## config.mk

```make
export PLATFORM = ihp-sg13g2
export DESIGN_NAME = mastermind_grader
export DESIGN_NICKNAME = d
export VERILOG_FILES = /design/src/rtl/mastermind_grader.sv
export SDC_FILE = /design/constraint.sdc
export NUM_CORES = 1
export LEC_CHECK = 0
export BUFFER_PORTS_ARGS = -buffer_cell sg13g2_buf_2
export CORE_AREA = 20 20 153 222
export DETAILED_ROUTE_END_ITERATION = 10
export DIE_AREA = 0 0 173 242
export SLEW_MARGIN = 30
export SYNTH_ARGS = -nofsm -noshare
export SYNTH_HDL_FRONTEND = slang
export SYNTH_SLANG_ARGS = --single-unit
export TNS_END_PERCENT = 30
```

## constraint.sdc

```tcl
create_clock -name clock -period 2.25 [get_ports clock]
set_clock_uncertainty 0.15 [all_clocks]
set_input_delay 0 -clock clock [delete_from_list [all_inputs] [get_ports clock]]
set_output_delay 0 -clock clock [all_outputs]
set_load 0.05 [all_outputs]
```

## src/rtl/mastermind_grader.sv

```systemverilog
// Mastermind grader: scores a guess against a stored secret, reporting
// right-place (znarly) and wrong-place (zood) counts.
//
// Ports:
//   clock         in   rising-edge clock
//   reset_L       in   asynchronous active-low reset
//   masterPattern in   secret, taken on an accepted loadMaster
//   loadMaster    in   load secret and start a new game (IDLE only)
//   guess         in   guess, taken on an accepted gradeIt
//   gradeIt       in   start grading (IDLE, no win, no game over)
//   clearGame     in   synchronous abort/clear, highest priority
//   znarly        out  right shape, right position count
//   zood          out  right shape, wrong position count
//   gradeValid    out  one-cycle pulse when znarly/zood update
//   busy          out  grade in progress
//   roundNumber   out  completed grades this game
//   gameWon       out  sticky win flag
//   gameOver      out  round limit hit without a win
//
// Option: define GRADER_ROUND_LIMIT_EN to end the game after
// MAX_ROUNDS grades without a win; otherwise gameOver is 0 and
// roundNumber wraps.

module mastermind_grader #(
    parameter  int NUM_POS    = 4,
    parameter  int SHAPE_W    = 3,
    parameter  int MAX_ROUNDS = 8,
    localparam int PW         = NUM_POS * SHAPE_W,
    localparam int CW         = $clog2(NUM_POS + 1),
    localparam int RW         = $clog2(MAX_ROUNDS + 1)
) (
    input  logic          clock,
    input  logic          reset_L,
    input  logic [PW-1:0] masterPattern,
    input  logic          loadMaster,
    input  logic [PW-1:0] guess,
    input  logic          gradeIt,
    input  logic          clearGame,
    output logic [CW-1:0] znarly,
    output logic [CW-1:0] zood,
    output logic          gradeValid,
    output logic          busy,
    output logic [RW-1:0] roundNumber,
    output logic          gameWon,
    output logic          gameOver
);

    localparam int S   = 1 << SHAPE_W;
    localparam int PCW = (NUM_POS > 1) ? $clog2(NUM_POS) : 1;

    typedef enum logic [1:0] {
        IDLE,
        SCAN,
        TALLY,
        DONE
    } state_t;

    state_t state_q, state_d;

    logic [PW-1:0]        secret_q, secret_d;
    logic [PW-1:0]        guess_q, guess_d;
    logic [PCW-1:0]       pos_q, pos_d;
    logic [SHAPE_W-1:0]   shp_q, shp_d;
    logic [S-1:0][CW-1:0] mhist_q, mhist_d;
    logic [S-1:0][CW-1:0] ghist_q, ghist_d;
    logic [CW-1:0]        hit_q, hit_d;
    logic [CW-1:0]        total_q, total_d;
    logic [CW-1:0]        znarly_q, znarly_d;
    logic [CW-1:0]        zood_q, zood_d;
    logic                 valid_q, valid_d;
    logic                 won_q, won_d;
    logic [RW-1:0]        round_q, round_d;
    logic                 over_w;

`ifdef GRADER_ROUND_LIMIT_EN
    logic over_q, over_d;
    assign over_w = over_q;
`else
    assign over_w = 1'b0;
`endif

    logic [SHAPE_W-1:0] m_sym, g_sym;
    logic [CW-1:0]      mh, gh, lo;

    // Shapes at the position currently being scanned
    always_comb begin
        m_sym = '0;
        g_sym = '0;
        for (int i = 0; i < NUM_POS; i++) begin
            if (pos_q == PCW'(i)) begin
                m_sym = secret_q[i*SHAPE_W +: SHAPE_W];
                g_sym = guess_q[i*SHAPE_W +: SHAPE_W];
            end
        end
    end

    // Shapes matched regardless of position, for the shape in tally
    always_comb begin
        mh = mhist_q[shp_q];
        gh = ghist_q[shp_q];
        lo = (mh < gh) ? mh : gh;
    end

    always_comb begin
        state_d  = state_q;
        secret_d = secret_q;
        guess_d  = guess_q;
        pos_d    = pos_q;
        shp_d    = shp_q;
        mhist_d  = mhist_q;
        ghist_d  = ghist_q;
        hit_d    = hit_q;
        total_d  = total_q;
        znarly_d = znarly_q;
        zood_d   = zood_q;
        valid_d  = 1'b0;
        won_d    = won_q;
        round_d  = round_q;
`ifdef GRADER_ROUND_LIMIT_EN
        over_d   = over_q;
`endif
        if (clearGame) begin
            state_d  = IDLE;
            pos_d    = '0;
            shp_d    = '0;
            mhist_d  = '0;
            ghist_d  = '0;
            hit_d    = '0;
            total_d  = '0;
            znarly_d = '0;
            zood_d   = '0;
            won_d    = 1'b0;
            round_d  = '0;
`ifdef GRADER_ROUND_LIMIT_EN
            over_d   = 1'b0;
`endif
        end else begin
            unique case (state_q)
                IDLE: begin
                    if (loadMaster) begin
                        secret_d = masterPattern;
                        round_d  = '0;
                        znarly_d = '0;
                        zood_d   = '0;
                        won_d    = 1'b0;
`ifdef GRADER_ROUND_LIMIT_EN
                        over_d   = 1'b0;
`endif
                    end else if (gradeIt && !won_q && !over_w) begin
                        guess_d = guess;
                        pos_d   = '0;
                        mhist_d = '0;
                        ghist_d = '0;
                        hit_d   = '0;
                        total_d = '0;
                        state_d = SCAN;
                    end
                end
                SCAN: begin
                    if (m_sym == g_sym) begin
                        hit_d = hit_q + 1'b1;
                    end
                    mhist_d[m_sym] = mhist_q[m_sym] + 1'b1;
                    ghist_d[g_sym] = ghist_q[g_sym] + 1'b1;
                    pos_d = pos_q + 1'b1;
                    if (pos_q == PCW'(NUM_POS - 1)) begin
                        pos_d   = '0;
                        shp_d   = '0;
                        state_d = TALLY;
                    end
                end
                TALLY: begin
                    total_d = total_q + lo;
                    shp_d   = shp_q + 1'b1;
                    if (shp_q == SHAPE_W'(S - 1)) begin
                        state_d = DONE;
                    end
                end
                DONE: begin
                    znarly_d = hit_q;
                    // total counts every shared shape, so the
                    // exact hits are removed to leave zood
                    zood_d   = total_q - hit_q;
                    valid_d  = 1'b1;
                    round_d  = round_q + 1'b1;
                    if (hit_q == CW'(NUM_POS)) begin
                        won_d = 1'b1;
                    end
`ifdef GRADER_ROUND_LIMIT_EN
                    else if (round_q == RW'(MAX_ROUNDS - 1)) begin
                        over_d = 1'b1;
                    end
`endif
                    state_d = IDLE;
                end
                default: state_d = IDLE;
            endcase
        end
    end

    always_ff @(posedge clock or negedge reset_L) begin
        if (!reset_L) begin
            state_q <= IDLE;
        end else begin
            state_q <= state_d;
        end
    end

    always_ff @(posedge clock or negedge reset_L) begin
        if (!reset_L) begin
            secret_q <= '0;
            guess_q  <= '0;
            pos_q    <= '0;
            shp_q    <= '0;
            mhist_q  <= '0;
            ghist_q  <= '0;
            hit_q    <= '0;
            total_q  <= '0;
            znarly_q <= '0;
            zood_q   <= '0;
            valid_q  <= 1'b0;
            won_q    <= 1'b0;
            round_q  <= '0;
`ifdef GRADER_ROUND_LIMIT_EN
            over_q   <= 1'b0;
`endif
        end else begin
            secret_q <= secret_d;
            guess_q  <= guess_d;
            pos_q    <= pos_d;
            shp_q    <= shp_d;
            mhist_q  <= mhist_d;
            ghist_q  <= ghist_d;
            hit_q    <= hit_d;
            total_q  <= total_d;
            znarly_q <= znarly_d;
            zood_q   <= zood_d;
            valid_q  <= valid_d;
            won_q    <= won_d;
            round_q  <= round_d;
`ifdef GRADER_ROUND_LIMIT_EN
            over_q   <= over_d;
`endif
        end
    end

    assign znarly      = znarly_q;
    assign zood        = zood_q;
    assign gradeValid  = valid_q;
    assign busy        = (state_q != IDLE);
    assign roundNumber = round_q;
    assign gameWon     = won_q;
    assign gameOver    = over_w;

endmodule

```

# Yosys cells after proc, flatten, opt, wreduce, memory -nomap -nowiden
# Cells that the tools add are included.
# op_classes
addsub	8
multipliers	0
div_mod_pow	0
n_lt_le_gt_ge	6
n_eq_ne	16
shifts	0
mux	64
n_bitwise	2
n_reduce_logical	20
# ops
op	count
$mux 24	4
$pmux 24 s2	2
$mux 3	25
$bwmux 24	2
$bmux 3 s3	4
$pmux 3 s2	5
$ne 3x3->1 const B	7
$demux 3 s3	2
$mux 2	9
$add 3x1->3 const B	4
$lt 3x4->1 const B	3
$reduce_and 3->1	4
$reduce_and 4->1	3
$reduce_bool 3->1	4
$eq 2x2->1 const B	4
$mux 4	2
$pmux 2 s4	1
$pmux 4 s2	1
$eq 3x3->1 const B	2
$ge 3x1->1 const B	2
$mux 1	5
$add 4x1->4 const B	1
$eq 2x1->1 const B	2
$logic_not 2->1	2
12 further kinds	16
# totals
regBits	97
latchBits	0
ram_bits	0
mem_bits_ro	0
in_bits	29
out_inout_bits	14
n_memories	0

# Logic depth before layout (Yosys ltp)
# Gate-level depths: netlist (run 1).
# depth
depth_word	12
mapped_depth	11

# Worst setup path after synthesis (run 1)
# OpenSTA, ideal clock, no wires.
# synth_path
path_type	register to register
start	register pos_q[1]
end	register mhist_q[11] (netlist bit)
setup_time_ps	131
arrival_ps	1456
t_required_ps	1969
path_slack_ps	513
path_stages_with_launch	11
n_path_buf	3
cell_sequence	dfrbpq_1 -> buf_16 -> mux4_1 -> buf_8 -> and2_1 -> buf_2 -> a22oi_1 -> a21oi_1 -> a221oi_1 -> xnor2_1 -> o21ai_1
# synth_between
elab_chain_len	12
elab_cells_between_ends	19
cone_classes	add/sub: 1; order compare: 2; eq/ne: 3; mux: 11; reduce/logical: 2
# synth_lines
element	line_no	text
start: declaration	62	logic [PCW-1:0] pos_q, pos_d;
start signal: assignment	230	pos_q <= pos_d;
$logic_not 2->1	90	if (pos_q == PCW'(i)) begin
$mux 3 (3 in series)	90	
$mux 3 *	90	
branches (longest 4 deep; another with $add 3x1->3)	n/a	
$bwmux 24 *	163	mhist_d[m_sym] = mhist_q[m_sym] + 1'b1;
$pmux 24 s2 *	138	unique case (state_q)
$mux 24 *	122	if (clearGame) begin
end signal: assignment	232	mhist_q <= mhist_d;
end: declaration	64	logic [S-1:0][CW-1:0] mhist_q, mhist_d;
# Mark *: on every way between the ends. The select of a mux whose other input is x is not followed.
# A chain may end at the register's enable or synchronous reset.

# Final worst setup path (run 1)
# layout_path
start	register pos_q[0]
end	register ghist_q[0] (netlist bit)
# layout_between
elab_chain_len	12
elab_cells_between_ends	19
cone_classes	add/sub: 1; order compare: 2; eq/ne: 3; mux: 11; reduce/logical: 2
# layout_lines
element	line_no	text
$logic_not 2->1	90	
$mux 3 (3 in series)	90	
$mux 3 *	90	
branches (longest 4 deep; another with $add 3x1->3)	n/a	
$bwmux 24 *	164	ghist_d[g_sym] = ghist_q[g_sym] + 1'b1;
$pmux 24 s2 *	138	
$mux 24 *	122	
end signal: assignment	233	ghist_q <= ghist_d;
end: declaration	65	logic [S-1:0][CW-1:0] ghist_q, ghist_d;
# Marks and branches as above.

==> results of run 1 <==
[sequential cells by signal (all words and copies together) (netlist names)]
register	flops
mhist_q	24
total_q	3
zood	3
ghist_q	24
gradeValid	1
secret_q	12
pos_q	2
gameWon	1
hit_q	3
state_q	2
guess_q	12
znarly	3
roundNumber	4
shp_q	3
[per-layer routing]
metal	vias to the layer above	track usage (%)
Metal1	2282	-
Metal5	-	0
Metal2	2108	18.4
Metal3	212	8.65
Metal4	4	0.469
[cells by family (layout without fill, tap and decap cells)]
logic type                count (synthesis)  after routing  share of synthesized area [%]
and+or+nand+nor                         183            183                           14.9
AOI/OAI and AO/OA                       146            146                           14.6
DFF                                      97             97                           48.0
muxes                                    61             61                           15.5
buffers and inverters                    59            173                           5.26
xor gates and xnor gates                 11             11                           1.61
other                                     1              1                         0.0734
[placed cells by master (no fill, tap or decap), drive strengths merged]
master / instances
mux2: 40
and3: 2
xnor2: 7
inv: 39
and4: 3
nor2: 20
nand2b: 9
o21ai: 86
a22oi: 15
xor2: 4
nor3: 8
mux4: 21
buf: 106
a221oi: 8
dlygate4sd3: 28
nand2: 105
nand4: 2
dfrbpq: 97
nor2b: 10
tielo: 1
nand3: 8
nor4: 2
and2: 14
a21oi: 23
a21o: 14
[repair_timing]
action	4_1_cts	5_1_grt
setup endpoints to repair	0	16
setup buffers	0	2
endpoints found under the hold margin	37	0
hold buffers	28	0
gates resized for setup	0	1
[cell usage after synthesis]
cell      count  area, sq um
a21o_1       14          178
a21oi_1      23          209
a221oi_1      8          116
a22oi_1      15          163
and2_1       14          127
and3_1        2         25.4
and4_1        3         43.5
buf_1        20          145
buf_16        1         45.4
buf_2         6         54.4
buf_4         5         72.6
buf_8         3         70.8
dfrbpq_1     97         4750
inv_1        23          125
inv_2         1         7.26
mux2_1       38          689
mux2_2        2         39.9
mux4_1       21          800
nand2_1     103          748
nand2_2       2         21.8
nand2b_1      9         81.6
nand3_1       8         72.6
nand4_1       2         21.8
nor2_1       19          138
nor2_2        1         10.9
nor2b_1       9         81.6
nor2b_2       1         12.7
nor3_1        8         72.6
nor4_1        2         21.8
o21ai_1      86          780
tielo         1         7.26
xnor2_1       7          102
xor2_1        4         58.1
[stage by stage]
| step | utilization (%) | cells | power, W | hold WS (ps) | cell area (sq um) |
|---|---|---|---|---|---|
| detailed placement | 39.3 | 610 | 0.00307 | 28.0 | 10200 |
| finish | 44.3 | 672 | 0.00472 | 78.3 | 11500 |
| CTS | 44.3 | 670 | 0.00473 | 58.6 | 11500 |
| global route | 44.3 | 672 | 0.00486 | 67.1 | 11500 |
| global placement | 39.3 | 610 | 0.00306 | 33.6 | 10200 |
| floorplan | - | 558 | 0.00294 | -53.0 | 9890 |
[critical path, stage by stage (launching register included)]
cell and delay (ps):
dfrbpq_1 290, mux4_1 240, buf_1 230, mux2_1 220, a221oi_1 130, a21o_1 120, and2_1 120, nand2_1 270
o21ai_1 170
[final cells by class]
cell class	count	share of cell area, %
tie cells	1	0.0629
clock buffers	17	6.49
multi-input cells	401	40.0
inverters	24	1.15
clock inverters	15	0.707
flip-flops and latches	97	41.2
repair buffers	117	10.4
[power groups by stage]
stage | combinational (W) | sequential (W) | clock (W)
floorplan | 0.000426 | 0.00251 | 0
global placement | 0.000523 | 0.00254 | 0
detailed placement | 0.000533 | 0.00254 | 0
CTS | 0.000565 | 0.00252 | 0.00165
global route | 0.000626 | 0.00253 | 0.00171
finish | 0.000578 | 0.00252 | 0.00162
[worst paths after layout]
path	from	to	cells past startpoint
worst max-delay path	pos_q[0]	ghist_q[0]	8
worst min-delay path	gradeIt	total_q[1]	8
worst max register to register	pos_q[0]	ghist_q[0]	8
worst min register to register	zood[1]	zood[1]	2
max in group asynchronous	reset_L	roundNumber[2]	5
min in group asynchronous	reset_L	guess_q[2]	2
==> results.py, run 1 <==
metrics = {
    "placement": {
        "hpwl_um": 14900,
        "portBuffers": 41,
        "post-place-ws_ps": 96.8,
        "gp_congestion": 0.544,
    },
    "final_layout": {
        "diodes": 0,
        "multi_input_area_sq_mm": 0.00462,
        "area_growth_pct": 16.7,
        "seqCellArea_sq_mm": 0.00475,
        "nNetsFinal": 688,
        "layout-drive-gt1-share_pct": 10.6,
        "fillers": 1514,
    },
    "clock_tree": {
        "cts_buffers": 17,
        "clkTransAtPathRegs_ps": 30,
        "cts_max_level": 4,
        "clockRootBuffer": "buf_8",
        "cts_tree": "built",
        "insertion_delay_ps": 300,
        "ctsLongestPathBuffers": 2,
        "cts.sinks": 97,
    },
    "worst_setup_path": {
        "worstPathRequired_ps": 2250,
        "rrSetupSlack_ps": 160,
        "start_kind": "register",
        "cp-end-kind": "register",
        "critPathKind": "register to register",
        "crit_path_max_fanout": 8,
        "worstPathArrival_ps": 2100,
    },
    "logic_synthesis": {
        "synth_cell_types": 33,
        "synth_warnings": 1,
        "syn_nets": 587,
        "yosysSeqAreaShare_pct": 48.0,
        "synthesis.instances": 558,
        "synth_area_per_cell_sq_um": 17.7,
        "ys_ff_latch": 97,
        "syn_area_sq_mm": 0.00989,
    },
    "grt": {
        "grt_max_degree": 17,
        "antenna_found_initial": 0,
        "grt_overflow_total": 0,
        "globalRouteTotalUtil_pct": 6.55,
        "grt_pass1_vias": 4461,
        "grt_first_pass_wirelength_um": 31000,
    },
    "detailed_routing": {
        "ant_nets": 0,
        "post_drt_via_cell_ratio": 6.85,
        "drt-initial-drc-count": 308,
        "metal2Wirelength_um": 10600,
        "top_layer_used": "Metal5",
        "dr_wl_metal3_um": 7680,
        "vias": 4606,
        "drcViolationCount": 0,
        "first_pass_iters": 4,
        "metal4WireLength_um": 1340,
        "wl_per_cell_um": 29.2,
        "routed_wirelength_um": 19700,
    },
    "timing": {
        "grt_setup_unrepaired": "no",
        "hold_viol_final": 0,
        "tightest_slew_ps": 349,
        "drv_slew": 0,
        "finalWorstSetupSlack_ps": 155,
        "fmax_ghz": 0.477,
        "period_minus_slack_ps": 2090,
        "finalSetupViolations": 0,
        "drv_fanout": 1,
        "max-slew-margin-rel_pct": 86.1,
        "period_share_pct": 93.1,
        "setup-tns-final_ps": 0,
    },
    "floorplan": {
        "coreArea_sq_mm": 0.0260,
        "die_width_um": 173,
        "pin_count": 43,
        "die_y_um": 242,
        "die_area_sq_mm": 0.0419,
        "start_util_pct": 38.0,
        "taps": 0,
        "rows": 52,
    },
    "run": {
        "drv_cap": 0,
    },
    "pwr": {
        "ir_drop_mv": 5.94,
        "seqPwrFrac_pct": 53.4,
        "p_clk_share_pct": 34.4,
        "p_leak_nw": 982,
        "combPwrFrac_pct": 12.3,
        "p_sw_share_pct": 19.1,
        "p_int_w": 0.00382,
        "power.density_mw_per_mm2": 409,
        "power_switching_w": 0.000901,
    },
    "status": {
        "status": "finished with violations",
        "violations": "fanout limit",
    },
    "min_path": {
        "min_path_type": "input port to register",
    },
}
No activity file was read; power rests on OpenSTA's default activity.
==> inputs of run 2 (changes only) <==
--- a/config.mk
+++ b/config.mk
@@ -5,10 +5,12 @@
 export SDC_FILE = /design/constraint.sdc
 export NUM_CORES = 1
 export LEC_CHECK = 0
+export ABC_AREA = 1
 export BUFFER_PORTS_ARGS = -buffer_cell sg13g2_buf_2
-export CORE_AREA = 20 20 153 222
+export CORE_AREA = 20 20 138 200
 export DETAILED_ROUTE_END_ITERATION = 10
-export DIE_AREA = 0 0 173 242
+export DIE_AREA = 0 0 158 220
+export PLACE_DENSITY = 0.69
 export SLEW_MARGIN = 30
 export SYNTH_ARGS = -nofsm -noshare
 export SYNTH_HDL_FRONTEND = slang
==> results.py, run 2 <==
metrics = {
    "status": {
        "status": "finished with violations",
        "violations": "fanout limit",
    },
    "worst_setup_path": {
        "start_kind": "register",
        "crit_family": "simple AND/OR/NAND/NOR gates",
        "worstPathArrival_ps": 2080,
        "reg2reg_to": "mhist_q[19]",
        "max_stage_delay_ps": 260,
        "cp-end-kind": "register",
        "worstPathRequired_ps": 2280,
        "slowest_stage": "nand2b_1",
        "crit_chain": "nor2_2, nand2_1, o21ai_1, nor2_2, inv_1, nor2_1, inv_1, nor2_2, a22oi_1, and2_1, nand2_1, inv_1, nand2b_1, nand3_1, nand2_1",
        "critPathKind": "register to register",
        "rrSetupSlack_ps": 200,
        "crit_path_max_fanout": 8,
        "crit_buf_inv": 3,
        "reg2reg_from": "pos_q[1]",
        "rr_worst_depth": 15,
    },
    "clock_tree": {
        "ctsLongestPathBuffers": 2,
        "cts_buffers": 17,
        "cts.sinks": 97,
        "insertion_delay_ps": 300,
        "clkTransAtPathRegs_ps": 30,
        "post-cts-setup-buffers": 0,
        "cts_tree": "built",
        "cts_max_level": 4,
        "cts_resized": 0,
        "clockRootBuffer": "buf_8",
    },
    "logic_synthesis": {
        "syn_area_sq_mm": 0.0103,
        "syn_nets": 775,
        "synth_largest_area_cell": "dfrbpq_1",
        "synth.top_cells.by_count": "nand2_1 (171), dfrbpq_1 (97), inv_1 (86)",
        "synth_cell_types": 28,
        "synth_warnings": 1,
        "yosysMostFrequentCell": "nand2_1",
        "synthesis.instances": 746,
        "synth_area_leaders": "dfrbpq_1 (46%), nand2_1 (12%), o21ai_1 (6.5%)",
        "ys_ff_latch": 97,
        "synthFlopType": "dfrbpq_1",
        "synth_top_area_share_pct": 46.3,
        "synth_area_per_cell_sq_um": 13.7,
        "yosysSeqAreaShare_pct": 46.3,
    },
    "floorplan": {
        "taps": 0,
        "start_util_pct": 50.1,
        "rows": 46,
        "die_width_um": 158,
        "pin_count": 43,
        "die_y_um": 220,
        "coreArea_sq_mm": 0.0204,
        "die_area_sq_mm": 0.0348,
    },
    "grt": {
        "antenna_found_initial": 0,
        "grt_first_pass_wirelength_um": 33400,
        "grt_max_degree": 17,
        "grt_overflow_total": 0,
        "globalRouteTotalUtil_pct": 8.49,
        "grt_pass1_vias": 5093,
    },
    "detailed_routing": {
        "routed_wirelength_um": 20800,
        "vias": 5296,
        "first_pass_iters": 5,
        "post_drt_via_cell_ratio": 6.10,
        "drt-initial-drc-count": 339,
        "ant_nets": 0,
        "drcViolationCount": 0,
        "wl_per_cell_um": 24.0,
    },
    "min_path": {
        "min_path_cells": 5,
        "min_to": "state_q[1]",
        "hp-start": "gradeIt",
        "min_path_type": "input port to register",
    },
    "timing": {
        "finalSetupViolations": 0,
        "drv_fanout": 1,
        "setup-tns-final_ps": 0,
        "max-slew-margin-rel_pct": 84.3,
        "grt_setup_unrepaired": "no",
        "drv_slew": 0,
        "period_minus_slack_ps": 2050,
        "hold_viol_final": 0,
        "tightest_slew_ps": 393,
        "fmax_ghz": 0.488,
        "period_share_pct": 91.0,
    },
    "run": {
        "drv_cap": 0,
    },
    "final_layout": {
        "top_regs": "ghist_q x24, mhist_q x24",
        "final_common_cell": "nand2_1",
        "final_cell_mix": "nand2_1 (171), inv_1 (101), dfrbpq_1 (97), o21ai_1 (73), nor2_1 (71)",
        "fin_util_pct": 58.9,
        "nNetsFinal": 884,
        "area_growth_pct": 17.4,
        "layout-drive-gt1-share_pct": 13.4,
        "diodes": 0,
        "fillers": 1108,
    },
    "placement": {
        "gp_congestion": 0.534,
        "hpwl_um": 16300,
        "portBuffers": 41,
    },
    "pwr": {
        "ir_drop_mv": 12.2,
        "power.density_mw_per_mm2": 535,
        "p_leak_nw": 600,
    },
}
run 2: area by class of cell:
type,instances,area (sq um),area share (%)
multi-input combinational,521,4630,38.4
clock buffer,17,749,6.23
clock inverter,15,81.6,0.678
sequential,97,4750,39.5
inverter,101,599,4.98
tie,1,7.26,0.0603
timing repair buffer,116,1220,10.1
run 2: timing repair:
action	CTS	global route
hold buffers	33	0
hold endpoints to repair	45	0
endpoints found under the setup margin	0	0
run 2: layer usage:
| metal | track usage, % | share of wire (%) | vias up | wire (um) |
|---|---|---|---|---|
| Metal5 | 0 | 0.14 | - | 30 |
| Metal4 | 0.439 | 6.6 | 2 | 1380 |
| Metal3 | 12.3 | 41 | 239 | 8500 |
| Metal2 | 22.3 | 52 | 2374 | 10900 |
| Metal1 | - | - | 2681 | - |
run 2: metrics by stage:
stage,hold slack (ps),total power (W),worst slack (ps),instances,cell area (sq um)
floorplan,-53.0,0.00429,522,746,10300
global placement,26.5,0.00468,296,803,10700
detailed placement,33.2,0.00473,233,803,10700
CTS,21.9,0.00646,221,868,12000
global route,60.7,0.00677,10.3,868,12000
finish,34.7,0.00644,203,868,12000
run 2: cell families after synthesis:
family                    count (synthesis)  share of synthesized area (%)
AOI/OAI and AO/OA                       119                           10.9
muxes                                    17                           3.01
buffers and inverters                   127                           8.46
DFF                                      97                           46.3
xor gates and xnor gates                 10                           1.42
other                                     1                         0.0708
and+or+nand+nor                         375                           29.7
run 2: worst max-delay path by stage:
| stage | cells after the start | endpoint | from | slack [ps] |
|---|---|---|---|---|
| finish | 15 | mhist_q[19] | pos_q[1] | 200 |
| CTS | 15 | mhist_q[19] | pos_q[1] | 220 |
| floorplan | 13 | ghist_q[1] | state_q[1] | 520 |
| detailed placement | 15 | ghist_q[20] | pos_q[1] | 230 |
| global placement | 15 | ghist_q[20] | pos_q[1] | 300 |
| global route | 16 | total_q[1] | shp_q[0] | 10 |
run 2: report_power, final:
group,internal [W],switching [W]
Clock,0.00108,0.000534
Combinational,0.000624,0.00123
Sequential,0.00282,0.000155
Total,0.00453,0.00191
run 2: worst register-to-register path, stage delays in order, from the launching register on:
cell	delay, ps
dfrbpq_1	230
nor2_2	170
nand2_1	90
o21ai_1	60
nor2_2	100
inv_1	40
nor2_1	30
inv_1	70
nor2_2	80
a22oi_1	100
and2_1	100
nand2_1	170
inv_1	130
nand2b_1	260
nand3_1	100
nand2_1	50
==> inputs of run 3 (changes only) <==
--- a/config.mk
+++ b/config.mk
@@ -7,10 +7,10 @@
 export LEC_CHECK = 0
 export ABC_AREA = 1
 export BUFFER_PORTS_ARGS = -buffer_cell sg13g2_buf_2
-export CORE_AREA = 20 20 138 200
+export CORE_AREA = 20 20 149 203
 export DETAILED_ROUTE_END_ITERATION = 10
-export DIE_AREA = 0 0 158 220
-export PLACE_DENSITY = 0.69
+export DIE_AREA = 0 0 169 223
+export SKIP_LAST_GASP = 1
 export SLEW_MARGIN = 30
 export SYNTH_ARGS = -nofsm -noshare
 export SYNTH_HDL_FRONTEND = slang
==> results.py, run 3 (synthesis gave the netlist of run 2 again) <==
metrics = {
    "status": {
        "status": "finished with violations",
        "violations": "fanout limit",
    },
    "detailed_routing": {
        "post_drt_via_cell_ratio": 6.09,
        "vias": 5266,
        "dr_wl_metal3_um": 8560,
        "top_layer_used": "Metal4",
        "first_pass_iters": 4,
        "drcViolationCount": 0,
        "metal2Wirelength_um": 11100,
        "ant_nets": 0,
        "wl_per_cell_um": 24.6,
        "metal4WireLength_um": 1610,
        "routed_wirelength_um": 21200,
        "drt-initial-drc-count": 385,
    },
    "grt": {
        "grt_max_degree": 17,
        "grt_first_pass_wirelength_um": 33800,
        "grt_pass1_vias": 5183,
        "globalRouteTotalUtil_pct": 7.92,
        "grt_overflow_total": 0,
        "antenna_found_initial": 0,
    },
    "final_layout": {
        "final_area_sq_mm": 0.0120,
        "final_common_cell": "nand2_1",
        "fillers": 1333,
        "final_cell_mix": "nand2_1 (171), inv_1 (101), dfrbpq_1 (97), o21ai_1 (73), nor2_1 (71)",
        "area_growth_pct": 16.8,
        "final-instance-count-excl-fill": 865,
        "top_regs": "ghist_q x24, mhist_q x24",
        "seqCellArea_sq_mm": 0.00475,
        "multi_input_area_sq_mm": 0.00463,
        "layout-drive-gt1-share_pct": 13.4,
        "nNetsFinal": 881,
        "diodes": 0,
    },
    "worst_setup_path": {
        "cp-end-kind": "register",
        "critPathKind": "register to register",
        "start_kind": "register",
        "worstPathRequired_ps": 2270,
        "rr_worst_depth": 15,
        "reg2reg_to": "ghist_q[20]",
        "rrSetupSlack_ps": 150,
        "worstPathArrival_ps": 2120,
        "reg2reg_from": "pos_q[0]",
        "crit_path_max_fanout": 8,
    },
    "floorplan": {
        "start_util_pct": 44.9,
        "die_area_sq_mm": 0.0377,
        "die_width_um": 169,
        "rows": 47,
        "coreArea_sq_mm": 0.0229,
        "die_y_um": 223,
        "pin_count": 43,
        "taps": 0,
    },
    "timing": {
        "hold_viol_final": 0,
        "tightest_slew_ps": 364,
        "period_share_pct": 93.2,
        "fmax_ghz": 0.477,
        "setup-tns-final_ps": 0,
        "grt_setup_unrepaired": "yes",
        "max-slew-margin-rel_pct": 85.5,
        "period_minus_slack_ps": 2100,
        "finalSetupViolations": 0,
        "drv_slew": 0,
        "drv_fanout": 1,
    },
    "pwr": {
        "power_switching_w": 0.00193,
        "ir_drop_mv": 18.2,
        "p_clk_share_pct": 25.3,
        "seqPwrFrac_pct": 46.4,
        "p_int_w": 0.00448,
        "power.density_mw_per_mm2": 535,
        "p_sw_share_pct": 30.2,
        "power_w": 0.00641,
        "combPwrFrac_pct": 28.3,
        "p_leak_nw": 743,
    },
    "clock_tree": {
        "cts.sinks": 97,
        "cts_max_level": 4,
        "clockRootBuffer": "buf_8",
        "ctsLongestPathBuffers": 2,
        "cts_buffers": 17,
        "clkTransAtPathRegs_ps": 30,
        "insertion_delay_ps": 300,
        "cts_tree": "built",
    },
    "min_path": {
        "min_to": "secret_q[7]",
        "min_path_type": "input port to register",
        "hp-start": "masterPattern[7]",
        "min_path_cells": 4,
    },
    "placement": {
        "hpwl_um": 16800,
        "portBuffers": 41,
        "dp_cells": 801,
        "gp_congestion": 0.528,
        "place_area_sq_mm": 0.0107,
    },
    "run": {
        "drv_cap": 0,
    },
}
run 3: changes by cell type in the layout (fill, tap and decap cells not counted), sizes merged:
cell,before,now
buf,100,101
dlygate4sd3,33,29
run 3: worst max path at each step:
stage	start	endpoint	slack, ps	depth (start not counted)
3_5_place_dp	pos_q[0]	ghist_q[20]	210	15
2_1_floorplan	state_q[1]	ghist_q[1]	520	13
3_3_place_gp	pos_q[1]	ghist_q[20]	250	15
5_1_grt	pos_q[1]	ghist_q[20]	-20	15
4_1_cts	gameWon	mhist_q[0]	130	10
6_report	pos_q[0]	ghist_q[20]	150	15
run 3: final cells by class:
| class | count | share of cell area (%) |
|---|---|---|
| Timing Repair Buffer | 113 | 9.70 |
| Multi-Input combinational cell | 521 | 38.6 |
| Tie cell | 1 | 0.0606 |
| Clock inverter | 15 | 0.682 |
| Inverter | 101 | 5.00 |
| Clock buffer | 17 | 6.26 |
| Sequential cell | 97 | 39.7 |
run 3: power by group through the flow:
stage	Sequential (W)	Combinational, W	Clock (W)
after floorplan	0.00295	0.00133	0
after global placement	0.00300	0.00171	0
after detailed placement	0.00300	0.00175	0
after CTS	0.00298	0.00179	0.00165
after global routing	0.00301	0.00203	0.00172
final	0.00297	0.00181	0.00162
run 3: layer usage:
| layer | GRT usage (%) | vias up |
|---|---|---|
| Metal1 | - | 2677 |
| Metal2 | 21.8 | 2330 |
| Metal3 | 11.0 | 259 |
| Metal4 | 0.345 | 0 |
| Metal5 | 0 | - |
run 3: repair_timing:
action	in CTS	in global routing
setup buffers	0	3
endpoints found under the setup margin	0	5
resized for setup	0	0
endpoints found under the hold margin	42	0
hold buffers	29	0
run 3: metrics by stage:
stage          worst slack, ps  hold slack [ps]  utilization (%)
2_1_floorplan              522            -53.0                -
3_3_place_gp               251             27.2             46.6
3_5_place_dp               207             30.8             46.6
4_1_cts                    128             63.4             52.3
5_1_grt                  -23.0             88.6             52.4
6_report                   152              101             52.4
run 3: worst max-delay path: stages, from the launching register on:
cell and delay [ps]:
dfrbpq_1 250, inv_2 70, nand2_2 80, o21ai_1 90, nor2_2 180, inv_2 60
nand2_2 50, nor2_2 70, inv_4 40, nor2_1 30, nor2_1 60, nand4_1 280
nand2_2 90, xnor2_1 300, nand2_1 110, o21ai_1 50
